## src/rtl/guess_round_ctrl_if.sv

```systemverilog
// Gameplay bus between the difficulty/input side and the round controller.
interface guess_round_ctrl_if;
  logic       confirmButton;
  logic [9:0] guess;
  logic [1:0] max_digit;
  logic       tick_1hz;
  logic [2:0] round;
  logic [2:0] incorrect_guesses;
  logic [6:0] timer;
  logic [1:0] hint;
  logic       busy;

  // Stimulus side: drives the player inputs and observes the game state.
  modport master (
    output confirmButton, guess, max_digit, tick_1hz,
    input  round, incorrect_guesses, timer, hint, busy
  );

  // Controller side.
  modport slave (
    input  confirmButton, guess, max_digit, tick_1hz,
    output round, incorrect_guesses, timer, hint, busy
  );
endinterface

```

## src/rtl/guess_round_ctrl.sv

```systemverilog
// Round sequencer for the number-guessing game: LFSR target generation,
// guess checking, per-level round/miss counters and countdown timer.
module guess_round_ctrl #(
  parameter int unsigned TIME_STEP = 30,
  parameter logic [9:0]  LFSR_SEED = 10'h2A5
) (
  input logic               clk,
  input logic               restart,
  guess_round_ctrl_if.slave bus
);

  localparam int unsigned VAL_W   = 10;
  localparam int unsigned CNT_W   = 3;
  localparam int unsigned TIMER_W = 7;

  typedef enum logic [2:0] {IDLE, GEN, PLAY, CHECK, DONE} state_t;

  state_t               state_q, state_d;
  logic [VAL_W-1:0]     lfsr_q;
  logic [VAL_W-1:0]     target_q, target_d;
  logic [VAL_W-1:0]     guess_q, guess_d;
  logic [1:0]           max_digit_q;
  logic                 confirm_q;
  logic [CNT_W-1:0]     round_q, round_d;
  logic [CNT_W-1:0]     inc_q, inc_d;
  logic [TIMER_W-1:0]   timer_q, timer_d;
  logic [1:0]           hint_q, hint_d;
  logic                 busy_q;

  logic [VAL_W-1:0]     candidate_c;
  logic [VAL_W-1:0]     limit_c;
  logic                 confirm_edge_c;
  logic                 level_entry_c;
  logic [TIMER_W-1:0]   timer_load_c;
  logic [TIMER_W-1:0]   timer_tick_c;

  // Shared decode: candidate target, level limit, input edges, timer arithmetic.
  always_comb begin
    candidate_c    = lfsr_q - VAL_W'(1);
    confirm_edge_c = bus.confirmButton & ~confirm_q;
    level_entry_c  = (bus.max_digit != max_digit_q) && (bus.max_digit != 2'd0);
    timer_load_c   = TIMER_W'(TIME_STEP * 32'(bus.max_digit));
    timer_tick_c   = (bus.tick_1hz && (timer_q != '0)) ? timer_q - TIMER_W'(1) : timer_q;
    unique case (bus.max_digit)
      2'd1:    limit_c = VAL_W'(10);
      2'd2:    limit_c = VAL_W'(100);
      2'd3:    limit_c = VAL_W'(1000);
      default: limit_c = '0;
    endcase
  end

  // Next-state and datapath updates; level entry outranks everything, then game end.
  always_comb begin
    state_d  = state_q;
    target_d = target_q;
    guess_d  = guess_q;
    round_d  = round_q;
    inc_d    = inc_q;
    timer_d  = timer_q;
    hint_d   = hint_q;
    if (level_entry_c) begin
      state_d = GEN;
      round_d = '0;
      inc_d   = '0;
      timer_d = timer_load_c;
      hint_d  = 2'b00;
    end else if (bus.max_digit == 2'd0) begin
      state_d = DONE;
    end else begin
      unique case (state_q)
        IDLE: state_d = IDLE;
        GEN: begin
          if (candidate_c < limit_c) begin
            target_d = candidate_c;
            state_d  = PLAY;
          end
        end
        PLAY: begin
          timer_d = timer_tick_c;
          // Acceptance looks at the registered timer, so a guess on the last tick still counts.
          if (confirm_edge_c && (timer_q != '0)) begin
            guess_d = bus.guess;
            state_d = CHECK;
          end
        end
        CHECK: begin
          timer_d = timer_tick_c;
          if (guess_q == target_q) begin
            hint_d  = 2'b11;
            round_d = (round_q == '1) ? round_q : round_q + CNT_W'(1);
            state_d = GEN;
          end else begin
            hint_d  = (guess_q < target_q) ? 2'b01 : 2'b10;
            inc_d   = (inc_q == '1) ? inc_q : inc_q + CNT_W'(1);
            state_d = PLAY;
          end
        end
        DONE:    state_d = DONE;
        default: state_d = IDLE;
      endcase
    end
  end

  // State, LFSR and output registers with synchronous restart.
  always_ff @(posedge clk) begin
    if (restart) begin
      state_q     <= IDLE;
      lfsr_q      <= LFSR_SEED;
      target_q    <= '0;
      guess_q     <= '0;
      max_digit_q <= 2'd0;
      confirm_q   <= 1'b0;
      round_q     <= '0;
      inc_q       <= '0;
      timer_q     <= '0;
      hint_q      <= 2'b00;
      busy_q      <= 1'b0;
    end else begin
      state_q     <= state_d;
      lfsr_q      <= {lfsr_q[8:0], lfsr_q[9] ^ lfsr_q[6]};
      target_q    <= target_d;
      guess_q     <= guess_d;
      max_digit_q <= bus.max_digit;
      confirm_q   <= bus.confirmButton;
      round_q     <= round_d;
      inc_q       <= inc_d;
      timer_q     <= timer_d;
      hint_q      <= hint_d;
      busy_q      <= (state_d == GEN);
    end
  end

  assign bus.round             = round_q;
  assign bus.incorrect_guesses = inc_q;
  assign bus.timer             = timer_q;
  assign bus.hint              = hint_q;
  assign bus.busy              = busy_q;

endmodule

```

## src/flat_wrapper.sv

```systemverilog
// flat-port wrapper written by rule: the top's interface ports become plain ports
module guess_round_ctrl_flat 
#(
  parameter int unsigned TIME_STEP = 30,
  parameter logic [9:0]  LFSR_SEED = 10'h2A5
)
  (clk, restart, bus_confirmButton, bus_guess, bus_max_digit, bus_tick_1hz, bus_round, bus_incorrect_guesses, bus_timer, bus_hint, bus_busy);
  guess_round_ctrl_if bus_i ();
  input logic clk;
  input logic restart;
  input wire logic [$bits(bus_i.confirmButton)-1:0] bus_confirmButton;
  input wire logic [$bits(bus_i.guess)-1:0] bus_guess;
  input wire logic [$bits(bus_i.max_digit)-1:0] bus_max_digit;
  input wire logic [$bits(bus_i.tick_1hz)-1:0] bus_tick_1hz;
  output wire logic [$bits(bus_i.round)-1:0] bus_round;
  output wire logic [$bits(bus_i.incorrect_guesses)-1:0] bus_incorrect_guesses;
  output wire logic [$bits(bus_i.timer)-1:0] bus_timer;
  output wire logic [$bits(bus_i.hint)-1:0] bus_hint;
  output wire logic [$bits(bus_i.busy)-1:0] bus_busy;
  assign bus_i.confirmButton = bus_confirmButton;
  assign bus_i.guess = bus_guess;
  assign bus_i.max_digit = bus_max_digit;
  assign bus_i.tick_1hz = bus_tick_1hz;
  assign bus_round = bus_i.round;
  assign bus_incorrect_guesses = bus_i.incorrect_guesses;
  assign bus_timer = bus_i.timer;
  assign bus_hint = bus_i.hint;
  assign bus_busy = bus_i.busy;
  guess_round_ctrl #(.TIME_STEP(TIME_STEP), .LFSR_SEED(LFSR_SEED)) u_core (.clk(clk), .restart(restart), .bus(bus_i));
endmodule
```

## config.mk

```make
export PLATFORM = asap7
export DESIGN_NAME = guess_round_ctrl_flat
export DESIGN_NICKNAME = d
export VERILOG_FILES = /design/src/rtl/guess_round_ctrl_if.sv /design/src/rtl/guess_round_ctrl.sv /design/src/flat_wrapper.sv
export SDC_FILE = /design/constraint.sdc
export NUM_CORES = 1
export LEC_CHECK = 0
export BUFFER_PORTS_ARGS = -buffer_cell BUFx2_ASAP7_75t_R
export CAP_MARGIN = 20
export CORE_ASPECT_RATIO = 0.5
export CORE_MARGIN = 1.2
export CORE_UTILIZATION = 60
export CORNER = BC
export CTS_BUF_LIST = BUFx8_ASAP7_75t_R BUFx16f_ASAP7_75t_R
export DETAILED_ROUTE_END_ITERATION = 7
export PLACE_DENSITY_LB_ADDON = 0.1
export SYNTH_ARGS = -nofsm -noshare
export SYNTH_HDL_FRONTEND = slang
export SYNTH_SLANG_ARGS = --single-unit
```

## constraint.sdc

```tcl
# times in ps, capacitances in fF
create_clock -name clk -period 460 [get_ports clk]
set_input_delay 46 -clock clk [delete_from_list [all_inputs] [get_ports clk]]
set_output_delay 46 -clock clk [all_outputs]
set_load 1 [all_outputs]
```

* Word-level counts from Yosys, hierarchy flattened
Index checks and enable logic that the tools add are counted.
** Storage, ports and cells
- Input port bits :: 16
- Output and inout bits :: 16
- Flip-flop bits (word level) :: 52
** Cells by class
- Reductions and logical operators :: 17
- $add $sub $neg :: 4
- Muxes and demuxes :: 13
- Eq/ne operators :: 13
- Bitwise gates (word level) :: 8
- Multiply operators :: 1
- Magnitude comparators :: 2
** Operators with widths (count)
- 10-bit one-hot mux with 3 select lines :: 1
- 7-bit 2-to-1 mux :: 4
- 10-bit < comparator :: 2
- 4-bit AND reduction :: 4
- 3-bit 2-to-1 mux :: 4
- 3-bit one-hot mux with 4 select lines :: 1
- 10-bit equality test :: 1
- 10-bit by 1-bit subtractor with 10-bit output, second input constant :: 1
- 3-bit equality test, second input constant :: 3
- 7-bit nonzero test :: 1
- 7-bit by 1-bit subtractor with 7-bit output, second input constant :: 1
- 3-bit by 1-bit adder with 3-bit output, second input constant :: 2
- 3-bit by 1-bit equality test with 1-bit output, second input constant :: 2
- 3-bit by 2-bit equality test with 1-bit output, second input constant :: 2
- 4-bit by 2-bit multiplier with 6-bit output, first input constant :: 1
- 2-bit 2-to-1 mux :: 3
- 1-bit inverter :: 6
- 3-bit AND reduction :: 2
- 2-bit nonzero test :: 3
- 2-bit equality test, second input constant :: 2
- 2-bit OR reduction :: 2
- 1-bit logical AND :: 3
- 2-bit by 1-bit equality test with 1-bit output, second input constant :: 1
- 2-bit zero test :: 1
- other kinds (5) :: 5

* Longest topological paths before layout
Gate-level depths: netlist of the first run.
- Depth after elaboration :: 8
- Depth in mapped cells :: 10

* Worst setup path before layout of the first run
OpenSTA, ideal clock, no wires.
- Path kind :: reg2reg
- From :: register u_core.lfsr_q[3]
- To :: register u_core.target_q[0]
- Data arrival time :: 233.8 ps
- Path buffers :: 1
- Required time :: 444.7 ps
- Stages on the path, launching flop included :: 10
- Setup slack :: 211.0 ps
- Path through :: DFFHQNx1 -> BUFx6f -> AND5x2 -> AND2x4 -> OA211x2 -> OR3x1 -> OA211x2 -> AO21x2 -> NAND2x1 -> OA211x2
** On the way
- Longest elaborated chain between the ends :: 3
** RTL lines
- start, declared :: RTL line guess_round_ctrl.sv:19 : logic [VAL_W-1:0] lfsr_q;
- start signal, assigned :: RTL line guess_round_ctrl.sv:120 : lfsr_q <= {lfsr_q[8:0], lfsr_q[9] ^ lfsr_q[6]};
- 10-bit by 1-bit subtractor with 10-bit output :: RTL line guess_round_ctrl.sv:39 : candidate_c = lfsr_q - VAL_W'(1);
- 10-bit < comparator :: RTL line guess_round_ctrl.sv:73 : if (candidate_c < limit_c) begin
- 4-bit AND reduction (no line)
- end signal, assigned :: RTL line guess_round_ctrl.sv:121 : target_q <= target_d;
- end, declared :: RTL line guess_round_ctrl.sv:20 : logic [VAL_W-1:0] target_q, target_d;
No other way between the ends.
A chain may end at the register's enable or synchronous reset.

* Final worst setup path of the first run
- From :: register u_core.lfsr_q[0]
- To :: register u_core.target_q[0]
** On the way
- Longest elaborated chain between the ends :: 3
** RTL lines (RTL line)
- 10-bit by 1-bit subtractor with 10-bit output * :: guess_round_ctrl.sv:39
- 10-bit < comparator :: guess_round_ctrl.sv:73
- 4-bit AND reduction (no line)
Every way passes the cells marked *; elsewhere a longest branch is shown, timed or not.

==> results.ini, run 1 <==
[timing]
grt_setup_unrepaired=no
finClkSkew_ps=2.95
max-slew-margin-rel=0.477
hold_slack_ps=20.7
slew_violations=0
tightest_slew_ps=168
final-hold-violation-count=0
period_needed_ps=281
setup_tns_ps=0
fin_ws_ps=179
max_freq_mhz=3550
finalCritPeriodShare=0.612
setup_viol=0

[final_layout]
nets=347
layout_commonest_cell=DFFHQNx1
antenna-diode-count=0
layout_common_cells=52 x DFFHQNx1, 37 x INVx1, 31 x BUFx2
drive_gt1_frac=0.377
area_delta_synth_final_pct=8.72
layout.cells.non_filler=372

[clock_tree]
clock_path_buffers=2
cts-root-buf=BUFx8
insertion_delay_ps=39
cts_setup_buffers=0
cts-buffers-inserted=5
clk_pin_slew_worst_paths_ps=15
cts_sinks=52
holdBufCountCts=0
cts_tree=done
htreeDepth=2
post_cts_resized=0

[setup_path]
cp-end-kind=flip-flop
rr_worst_depth=8
cpPeakStageDelay_ps=63
path_class=reg2reg
cp_common_cell=OA211x2
cp.required_ps=491
start_kind=flip-flop
slowest_stage=DFFHQNx1
arrival_ps=313
crit_buf_inv=0
worstReg2RegStart=u_core.lfsr_q[0]
path_cells=AND5x2, AND2x4, OA211x2, OR3x1, OA211x2, AO21x2, NAND2x1, OA211x2
path_delay_family=compound AO/OA/AOI/OAI gates
critPathMaxFanout=13
r2r_slack_ps=179
r2r_end=u_core.target_q[0]

[die]
num_io_pins=32
start_util=0.646
die_h_um=8.18
fp.dieW_um=14.0
dieArea_um2=114
core_um2=62.1
core.rowCount=20

[job]
max_cap_violations=0

[drt]
wirelength_um=691
wl_per_cell_um=1.86
viasPerCell=7.18
via_count=2672
drtIter0Drc=52
firstDrtPassIters=4
ant_nets=0
drc=0

[pwr]
power_switching_mw=0.0985
ir_drop_mv=2.93
powerDensity_nw_per_um2=8630
clkPwrFrac=0.354
seqPwrFrac=0.496
power_leakage_nw=29.5
switching_share=0.262
p_int_mw=0.278
combPwrFrac=0.149

[placement]
port_buffers=31
dp_hpwl_um=519
gp_congestion=0.553
place_ws_ps=176
post-place-cells=364

[grt]
overflow=0
grt_use_total=0.0762
grt_max_degree=32
first_global_vias=2467
grt_pass1_wl_mm=1.13

[hold_path]
hold_depth=2
hold_path_end=u_core.confirm_q
hold_class=in2reg
hp-start=bus_confirmButton

[synthesis]
synth_area_leader_cell=DFFHQNx1
syn-cell-area_um2=40.1
ys_ff_latch=52
syn-num-nets=326
synthArstFlopShare=0
synth.top_cell.area_share=0.378
syn_inst=310
syn_area_per_cell_um2=0.129
synthFlopType=DFFHQNx1
ys.warnings.count=1
synthTopCellsByArea=DFFHQNx1 38%, OA211x2 7.8%, XNOR2x2 7.6%
ys_types=31
synth.yosys.seq_area_share=0.378

[run_status]
outcome=finished, final reports clean

metrics by stage:
step / util / total power, mW / instance area [um^2]
after global routing: 0.703 / 0.387 / 43.6
after global placement: 0.677 / 0.247 / 42.1
after floorplan: - / 0.242 / 40.1
after CTS: 0.703 / 0.378 / 43.6
final: 0.703 / 0.377 / 43.6
after detailed placement: 0.677 / 0.248 / 42.1
worst max-delay path by stage:
stage	start	to	cells past startpoint	slack, ps
after floorplan	u_core.lfsr_q[3]	u_core.target_q[0]	9	211
after global placement	u_core.lfsr_q[0]	u_core.target_q[0]	8	180
after detailed placement	u_core.lfsr_q[0]	u_core.target_q[0]	8	176
after CTS	u_core.lfsr_q[0]	u_core.target_q[0]	8	180
after global routing	u_core.lfsr_q[0]	u_core.target_q[0]	8	170
final	u_core.lfsr_q[0]	u_core.target_q[0]	8	179
metal layers:
layer  vias to the layer above  routed length [um]  global-route usage
M1                        1086                   -                   -
M2                        1434                 309               0.185
M3                         130                 299               0.136
M4                          22                  60              0.0289
M5                           0                  21              0.0242
M6                           0                   0                   0
M7                           -                   0                   0
cells by family (layout without fill, tap and decap cells):
family,Yosys count,in the layout,synth area share
simple gates,98,98,0.228
compound gates,78,78,0.208
buf+inv,54,76,0.0777
flops,52,52,0.378
xor+xnor,23,23,0.0919
fa+ha+maj,5,5,0.0163
cells in the mapped netlist (4+ instances only):
master	count
AND2x2	16
AND3x1	10
AND4x1	11
AO21x1	28
AOI21x1	8
BUFx2	11
DFFHQNx1	52
INVx1	37
MAJx2	5
NAND2x1	20
NOR2x1	26
OA211x2	27
OA21x2	8
OR2x2	4
XNOR2x2	19
XOR2x2	4
power groups by stage:
| stage | registers (mW) | logic [mW] | clock network [mW] |
|---|---|---|---|
| 3_3_place_gp | 0.192 | 0.0554 | 0 |
| 4_1_cts | 0.187 | 0.0563 | 0.135 |
| 2_1_floorplan | 0.188 | 0.0541 | 0 |
| 5_1_grt | 0.187 | 0.0591 | 0.141 |
| 6_report | 0.187 | 0.0562 | 0.133 |
| 3_5_place_dp | 0.192 | 0.0561 | 0 |
area by class of cell:
class | instances | area, um^2
well taps | 40 | 1.17
fillers | 326 | 18.5
clock buffers | 6 | 1.20
repair buffers | 31 | 2.26
inverters | 37 | 1.62
multi-input cells | 204 | 21.9
clock inverters | 2 | 0.379
flip-flops and latches | 52 | 15.2
state kept, by name, summed over array words and instances, names as in the netlist, 2 cells and up:
signal,count
u_core.bus.timer,7
u_core.bus.round,3
u_core.bus.incorrect_guesses,3
u_core.guess_q,10
u_core.state_q,3
u_core.lfsr_q,10
u_core.target_q,10
u_core.max_digit_q,2
u_core.bus.hint,2
(Power assumes the default switching activity.)
==> inputs of run 2 (changes only) <==
- ABC_AREA: unset -> 1
- CORE_UTILIZATION: 60 -> 53
- clock period: 460 -> 250 ps (I/O delays scaled with it)
==> run 2 against run 1 <==
Effect of this change: routed wire length fell by 7.5%; worst setup slack got worse by 170 ps; hold slack got worse by 15 ps; area after synthesis rose by 1.7%; global-route usage fell by 1.1 points.
==> results.ini, run 2 <==
[final_layout]
fillers=428  ; +31%
nets=380  ; +9.5%
antenna-diode-count=0  ; unchanged
drive_gt1_frac=0.310  ; -0.0669
largestRegisters=u_core.guess_q x10, u_core.lfsr_q x10, u_core.target_q x10
layout_common_cells=51 x DFFHQNx1, 50 x INVx1, 37 x NAND2x1
area_delta_synth_final_pct=12.0
final_area_um2=45.8  ; +4.8%
layout_commonest_cell=DFFHQNx1

[synthesis]
synth_most_common_cell=DFFHQNx1
synth.top_cell.area_share=0.371  ; -0.00647
ys_ff_latch=52  ; unchanged
syn-num-nets=337  ; +3.4%
synthArstFlopShare=0  ; unchanged
synth_area_leader_cell=DFFHQNx1
syn_inst=321  ; +3.5%
synth.yosys.seq_area_share=0.371  ; -0.00647
ys_types=30  ; -3.2%
synthFlopType=DFFHQNx1
ys.warnings.count=1  ; unchanged
syn-cell-area_um2=40.8  ; +1.7%
syn_area_per_cell_um2=0.127  ; -1.7%
synthTopCellsByArea=DFFHQNx1 37%, NAND2x1 7.9%, NOR2x1 7.5%
synth_common_cells=52 x DFFHQNx1, 48 x INVx1, 37 x NAND2x1, 35 x NOR2x1, 17 x AND3x1

[die]
dieArea_um2=128  ; +12%
fp.dieW_um=14.8  ; +6.1%
start_util=0.556  ; -0.0903
num_io_pins=32  ; unchanged
die_h_um=8.61  ; +5.2%
core.rowCount=22  ; +10%
core_um2=73.5  ; +18%

[clock_tree]
cts-root-buf=BUFx8
insertion_delay_ps=39  ; about the same
htreeDepth=2  ; unchanged
cts_sinks=52  ; unchanged
clock_path_buffers=2  ; unchanged
post_cts_resized=0  ; unchanged
cts_setup_buffers=0  ; unchanged
cts_tree=done
cts-buffers-inserted=5  ; unchanged
holdBufCountCts=1  ; +1
clk_pin_slew_worst_paths_ps=16  ; about the same

[setup_path]
start_kind=flip-flop
path_class=reg2reg
worstReg2RegStart=u_core.lfsr_q[0]
cp.required_ps=275  ; -216 ps
cp-end-kind=flip-flop
critPathLaunch=u_core.lfsr_q[0]
critPathMaxFanout=13  ; unchanged
r2r_slack_ps=10  ; -169 ps
arrival_ps=266  ; -47 ps
rr_worst_depth=11  ; +3
r2r_end=u_core.target_q[9]

[timing]
slew_violations=0  ; unchanged
max-slew-margin-rel=0.779  ; +0.303
grt_setup_unrepaired=no
max_freq_mhz=4160  ; +17%
finClkSkew_ps=3.00  ; +0.0485 ps
hold_slack_ps=6.09  ; -14.6 ps
final-hold-violation-count=0  ; unchanged
tightest_slew_ps=70.7  ; -96.8 ps
setup_viol=0  ; unchanged
fin_ws_ps=9.58  ; -169 ps
finalCritPeriodShare=0.962  ; +0.350
period_needed_ps=240  ; -41.0 ps
setup_tns_ps=0  ; unchanged

[drt]
ant_nets=0  ; unchanged
wl_per_cell_um=1.56  ; -16%
drc=0  ; unchanged
dr_wl_m4_um=50  ; -17%
via_count=2603  ; -2.6%
wl_m2_um=302  ; -2.3%
firstDrtPassIters=2  ; -2
wirelength_um=639  ; -7.5%
route.m3.wl_um=266  ; -11%
drtIter0Drc=24  ; -54%
viasPerCell=6.36  ; -11%

[pwr]
switching_share=0.269  ; +0.00758
clkPwrFrac=0.312  ; -0.042
combPwrFrac=0.190  ; +0.041
p_total_mw=0.680  ; +81%
p_int_mw=0.497  ; +79%
power_leakage_nw=29.2  ; -0.87%
seqPwrFrac=0.498  ; +0.002
power_switching_mw=0.183  ; +86%
powerDensity_nw_per_um2=14900  ; +72%
ir_drop_mv=6.19  ; +110%

[placement]
place_ws_ps=13.0  ; -163 ps
gp_congestion=0.555  ; +0.36%
dp_hpwl_um=506  ; -2.4%
port_buffers=31  ; unchanged
dpl_cell_area_um2=44.5  ; +5.9%

[hold_path]
hold_depth=2  ; unchanged
hp-start=bus_guess[5]
hold_class=in2reg
hold_path_end=u_core.guess_q[5]

[grt]
grt_max_degree=29  ; -9.4%
first_global_vias=2547  ; +3.2%
overflow=0  ; unchanged
grt_pass1_wl_mm=1.09  ; -3.5%
grt_use_total=0.0651  ; -0.0111

[job]
max_cap_violations=0  ; unchanged

[run_status]
outcome=finished, final reports clean

[run 2: cell count changes after synthesis, sizes merged, moves of 11 or more]
cell	delta
INV	+12
OA211	-15
NAND2	+22
AO21	-14
XNOR2	-14
OAI21	+11
[run 2: worst max-delay path, stage by stage (launching register included)]
cell and delay, ps:
DFFHQNx2 47, NAND2x2 17, NOR2x2 16, NAND2x2 15, NOR2x1 15, NAND2x1 14
XNOR2x1 20, OAI21x1 13, NAND2x2 15, NAND2x2 21, BUFx3 22, AOI211x1 10
[run 2: cell type report]
cell class | count | area [um^2] | share of cell area
multi-input cells | 211 | 22.4 | 0.490
flip-flops and latches | 52 | 15.2 | 0.332
repair buffers | 45 | 3.53 | 0.0771
inverters | 49 | 2.20 | 0.0481
well taps | 44 | 1.28 | 0.0280
clock buffers | 6 | 1.05 | 0.0229
clock inverters | 2 | 0.0875 | 0.00191
[run 2: power groups by stage]
stage | registers (mW) | logic, mW | clock network, mW
floorplan | 0.350 | 0.104 | 0
global placement | 0.348 | 0.129 | 0
detailed placement | 0.349 | 0.130 | 0
CTS | 0.339 | 0.130 | 0.215
global route | 0.339 | 0.137 | 0.226
finish | 0.338 | 0.129 | 0.212
[run 2: how the worst max path moves through the flow]
| stage | to |
|---|---|
| floorplan | u_core.target_q[8] |
| detailed placement | u_core.target_q[9] |
| global route | u_core.target_q[9] |
| CTS | u_core.target_q[9] |
| global placement | u_core.target_q[9] |
| finish | u_core.target_q[9] |
[run 2: layer usage]
metal | GRT usage | part of all wire | vias to the layer above
M3 | 0.113 | 0.42 | 103
M4 | 0.0270 | 0.078 | 22
M5 | 0.0192 | 0.033 | 0
M1 | - | - | 1123
M6 | 0 | 0 | 0
M7 | 0 | 0 | -
M2 | 0.160 | 0.47 | 1355
[run 2: through the flow]
step | std cells | utilization
2_1_floorplan | 321 | -
3_3_place_gp | 400 | 0.606
3_5_place_dp | 400 | 0.606
4_1_cts | 409 | 0.623
5_1_grt | 409 | 0.623
6_report | 409 | 0.623
[run 2: logic make-up after synthesis]
group / Yosys count / share of synthesized area
and+or+nand+nor: 114 / 0.258
AOI/OAI and AO/OA: 83 / 0.236
DFF: 52 / 0.371
xor gates and xnor gates: 12 / 0.0478
adders and majority gates: 2 / 0.00643
buffers and inverters: 58 / 0.0796
==> inputs of run 3 (changes only) <==
- CAP_MARGIN: 20 -> 15
- clock period: 250 -> 200 ps (I/O delays scaled with it)
==> run 3 against run 2 <==
Effect of this change: the run now ends with setup timing unresolved; routed wire length is 14% higher; first-iteration DRC count is 8.3% higher; largest cell class unchanged; clock power rose by 49%; largest power group unchanged.
==> results.ini, run 3 (synthesis gave the netlist of run 2 again) <==
[timing]
setup_tns_ps=-406  ; -406 ps
finClkSkew_ps=2.72  ; -0.285 ps
setup_viol=27  ; +27
finalCritPeriodShare=1.16  ; +0.198
tightest_slew_ps=61.5  ; -9.22 ps
period_needed_ps=232  ; -8.58 ps
grt_setup_unrepaired=yes
max_freq_mhz=4310  ; +3.7%
slew_violations=0  ; unchanged
max-slew-margin-rel=0.808  ; +0.0288
fin_ws_ps=-31.8  ; -41.4 ps
final-hold-violation-count=0  ; unchanged

[setup_path]
arrival_ps=261  ; -5 ps
cp-end-kind=flip-flop
slowest_stage=DFFHQNx2
cpPeakStageDelay_ps=47  ; about the same
cp.required_ps=229  ; -46 ps
cp_common_cell=NAND2x2
path_cells=NAND2x2, NOR2x2, NAND2x1, XNOR2x2, OAI21x1, OAI21x1, NAND2x2, NAND2x2, NAND2x2, BUFx6f, OAI21x1, AOI21x1
path_class=reg2reg
path_delay_family=simple AND/OR/NAND/NOR gates
start_kind=flip-flop
crit_buf_inv=1  ; unchanged
critPathMaxFanout=7  ; -6

[clock_tree]
cts_sinks=52  ; unchanged
cts-buffers-inserted=5  ; unchanged
clock_path_buffers=2  ; unchanged
clk_pin_slew_worst_paths_ps=15  ; about the same
cts-root-buf=BUFx8
htreeDepth=2  ; unchanged
insertion_delay_ps=38  ; about the same
cts_tree=done

[die]
core_um2=73.5  ; unchanged
dieArea_um2=128  ; unchanged
start_util=0.556  ; unchanged
fp.dieW_um=14.8  ; unchanged
num_io_pins=32  ; unchanged
core.rowCount=22  ; unchanged
die_h_um=8.61  ; unchanged

[grt]
grt_use_total=0.0727  ; +0.00760
first_global_vias=2857  ; +12%
grt_max_degree=28  ; -3.4%
overflow=0  ; unchanged
grt_pass1_wl_mm=1.22  ; +12%

[placement]
dp_hpwl_um=533  ; +5.3%
port_buffers=31  ; unchanged
dpl_cell_area_um2=48.0  ; +7.8%
gp_congestion=0.576  ; +3.8%
place_ws_ps=-31.2  ; -44.3 ps

[pwr]
p_total_mw=0.942  ; +39%
ir_drop_mv=8.43  ; +36%
power_leakage_nw=37.2  ; +27%
powerDensity_nw_per_um2=18200  ; +22%

[final_layout]
largestRegisters=u_core.guess_q x10, u_core.lfsr_q x10, u_core.target_q x10
layout_commonest_cell=BUFx3
seq_area_um2=15.2  ; unchanged
area_delta_synth_final_pct=26.8
nets=438  ; +15%
drive_gt1_frac=0.423  ; +0.114
multiInputGateArea_um2=22.8  ; +1.6%
final_area_um2=51.8  ; +13%
antenna-diode-count=0  ; unchanged
fillers=388  ; -9.3%
layout_common_cells=59 x BUFx3, 51 x DFFHQNx1, 47 x INVx1

[drt]
drtIter0Drc=26  ; +8.3%
wl_m2_um=312  ; +3.3%
firstDrtPassIters=2  ; unchanged
viasPerCell=6.31  ; -0.85%
wirelength_um=727  ; +14%
wl_per_cell_um=1.56  ; -0.36%
route.m3.wl_um=327  ; +23%
via_count=2947  ; +13%
ant_nets=0  ; unchanged
drc=0  ; unchanged
dr_wl_m4_um=66  ; +32%

[run_status]
failed_checks=setup timing
outcome=complete, but fails checks

[job]
max_cap_violations=0  ; unchanged

[hold_path]
hold_class=in2reg

run 3: layout make-up:
type / count / share of cell area
Sequential cell: 52 / 0.293
Timing Repair Buffer: 103 / 0.172
Inverter: 49 / 0.0431
Clock buffer: 7 / 0.0265
Clock inverter: 1 / 0.000844
Multi-Input combinational cell: 211 / 0.440
Tap cell: 44 / 0.0248
run 3: routing by layer:
metal	GRT usage	up-vias	share of wire
M5	0.0175	0	0.028
M2	0.171	1567	0.43
M3	0.137	120	0.45
M7	0	-	0
M1	-	1237	-
M4	0.0282	23	0.091
M6	0	0	0
run 3: path summary, 6_finish.rpt:
check	from	end	slack, ps	depth (start not counted)
setup reg to reg	u_core.lfsr_q[0]	u_core.target_q[8]	-32	12
hold reg to reg	u_core.target_q[8]	u_core.target_q[8]	36	1
hold / removal	bus_guess[1]	u_core.guess_q[1]	0.3	2
setup / recovery	u_core.lfsr_q[0]	u_core.target_q[8]	-32	12
run 3: power breakdown:
part / internal (mW) / total [mW] / switching [mW] / leakage, nW
logic: 0.104 / 0.205 / 0.101 / 27.5
registers: 0.409 / 0.421 / 0.0121 / 8.39
clock network: 0.182 / 0.315 / 0.133 / 1.26
total: 0.696 / 0.942 / 0.246 / 37.2
run 3: metrics by stage:
| stage | cells | hold slack, ps | util |
|---|---|---|---|
| 6_report | 467 | 0.318 | 0.705 |
| 5_1_grt | 467 | 0.111 | 0.705 |
| 4_1_cts | 460 | 0.411 | 0.695 |
| 3_5_place_dp | 439 | 35.5 | 0.654 |
| 3_3_place_gp | 439 | 35.4 | 0.654 |
| 2_1_floorplan | 321 | 22.2 | - |
run 3: what timing repair did:
item,4_1_cts,5_1_grt
setup buffers,10,4
cloned,3,0
endpoints found under the hold margin,1,4
hold buffers,1,4
gates resized for setup,15,5
pin swaps,31,8
setup endpoints to repair,25,34
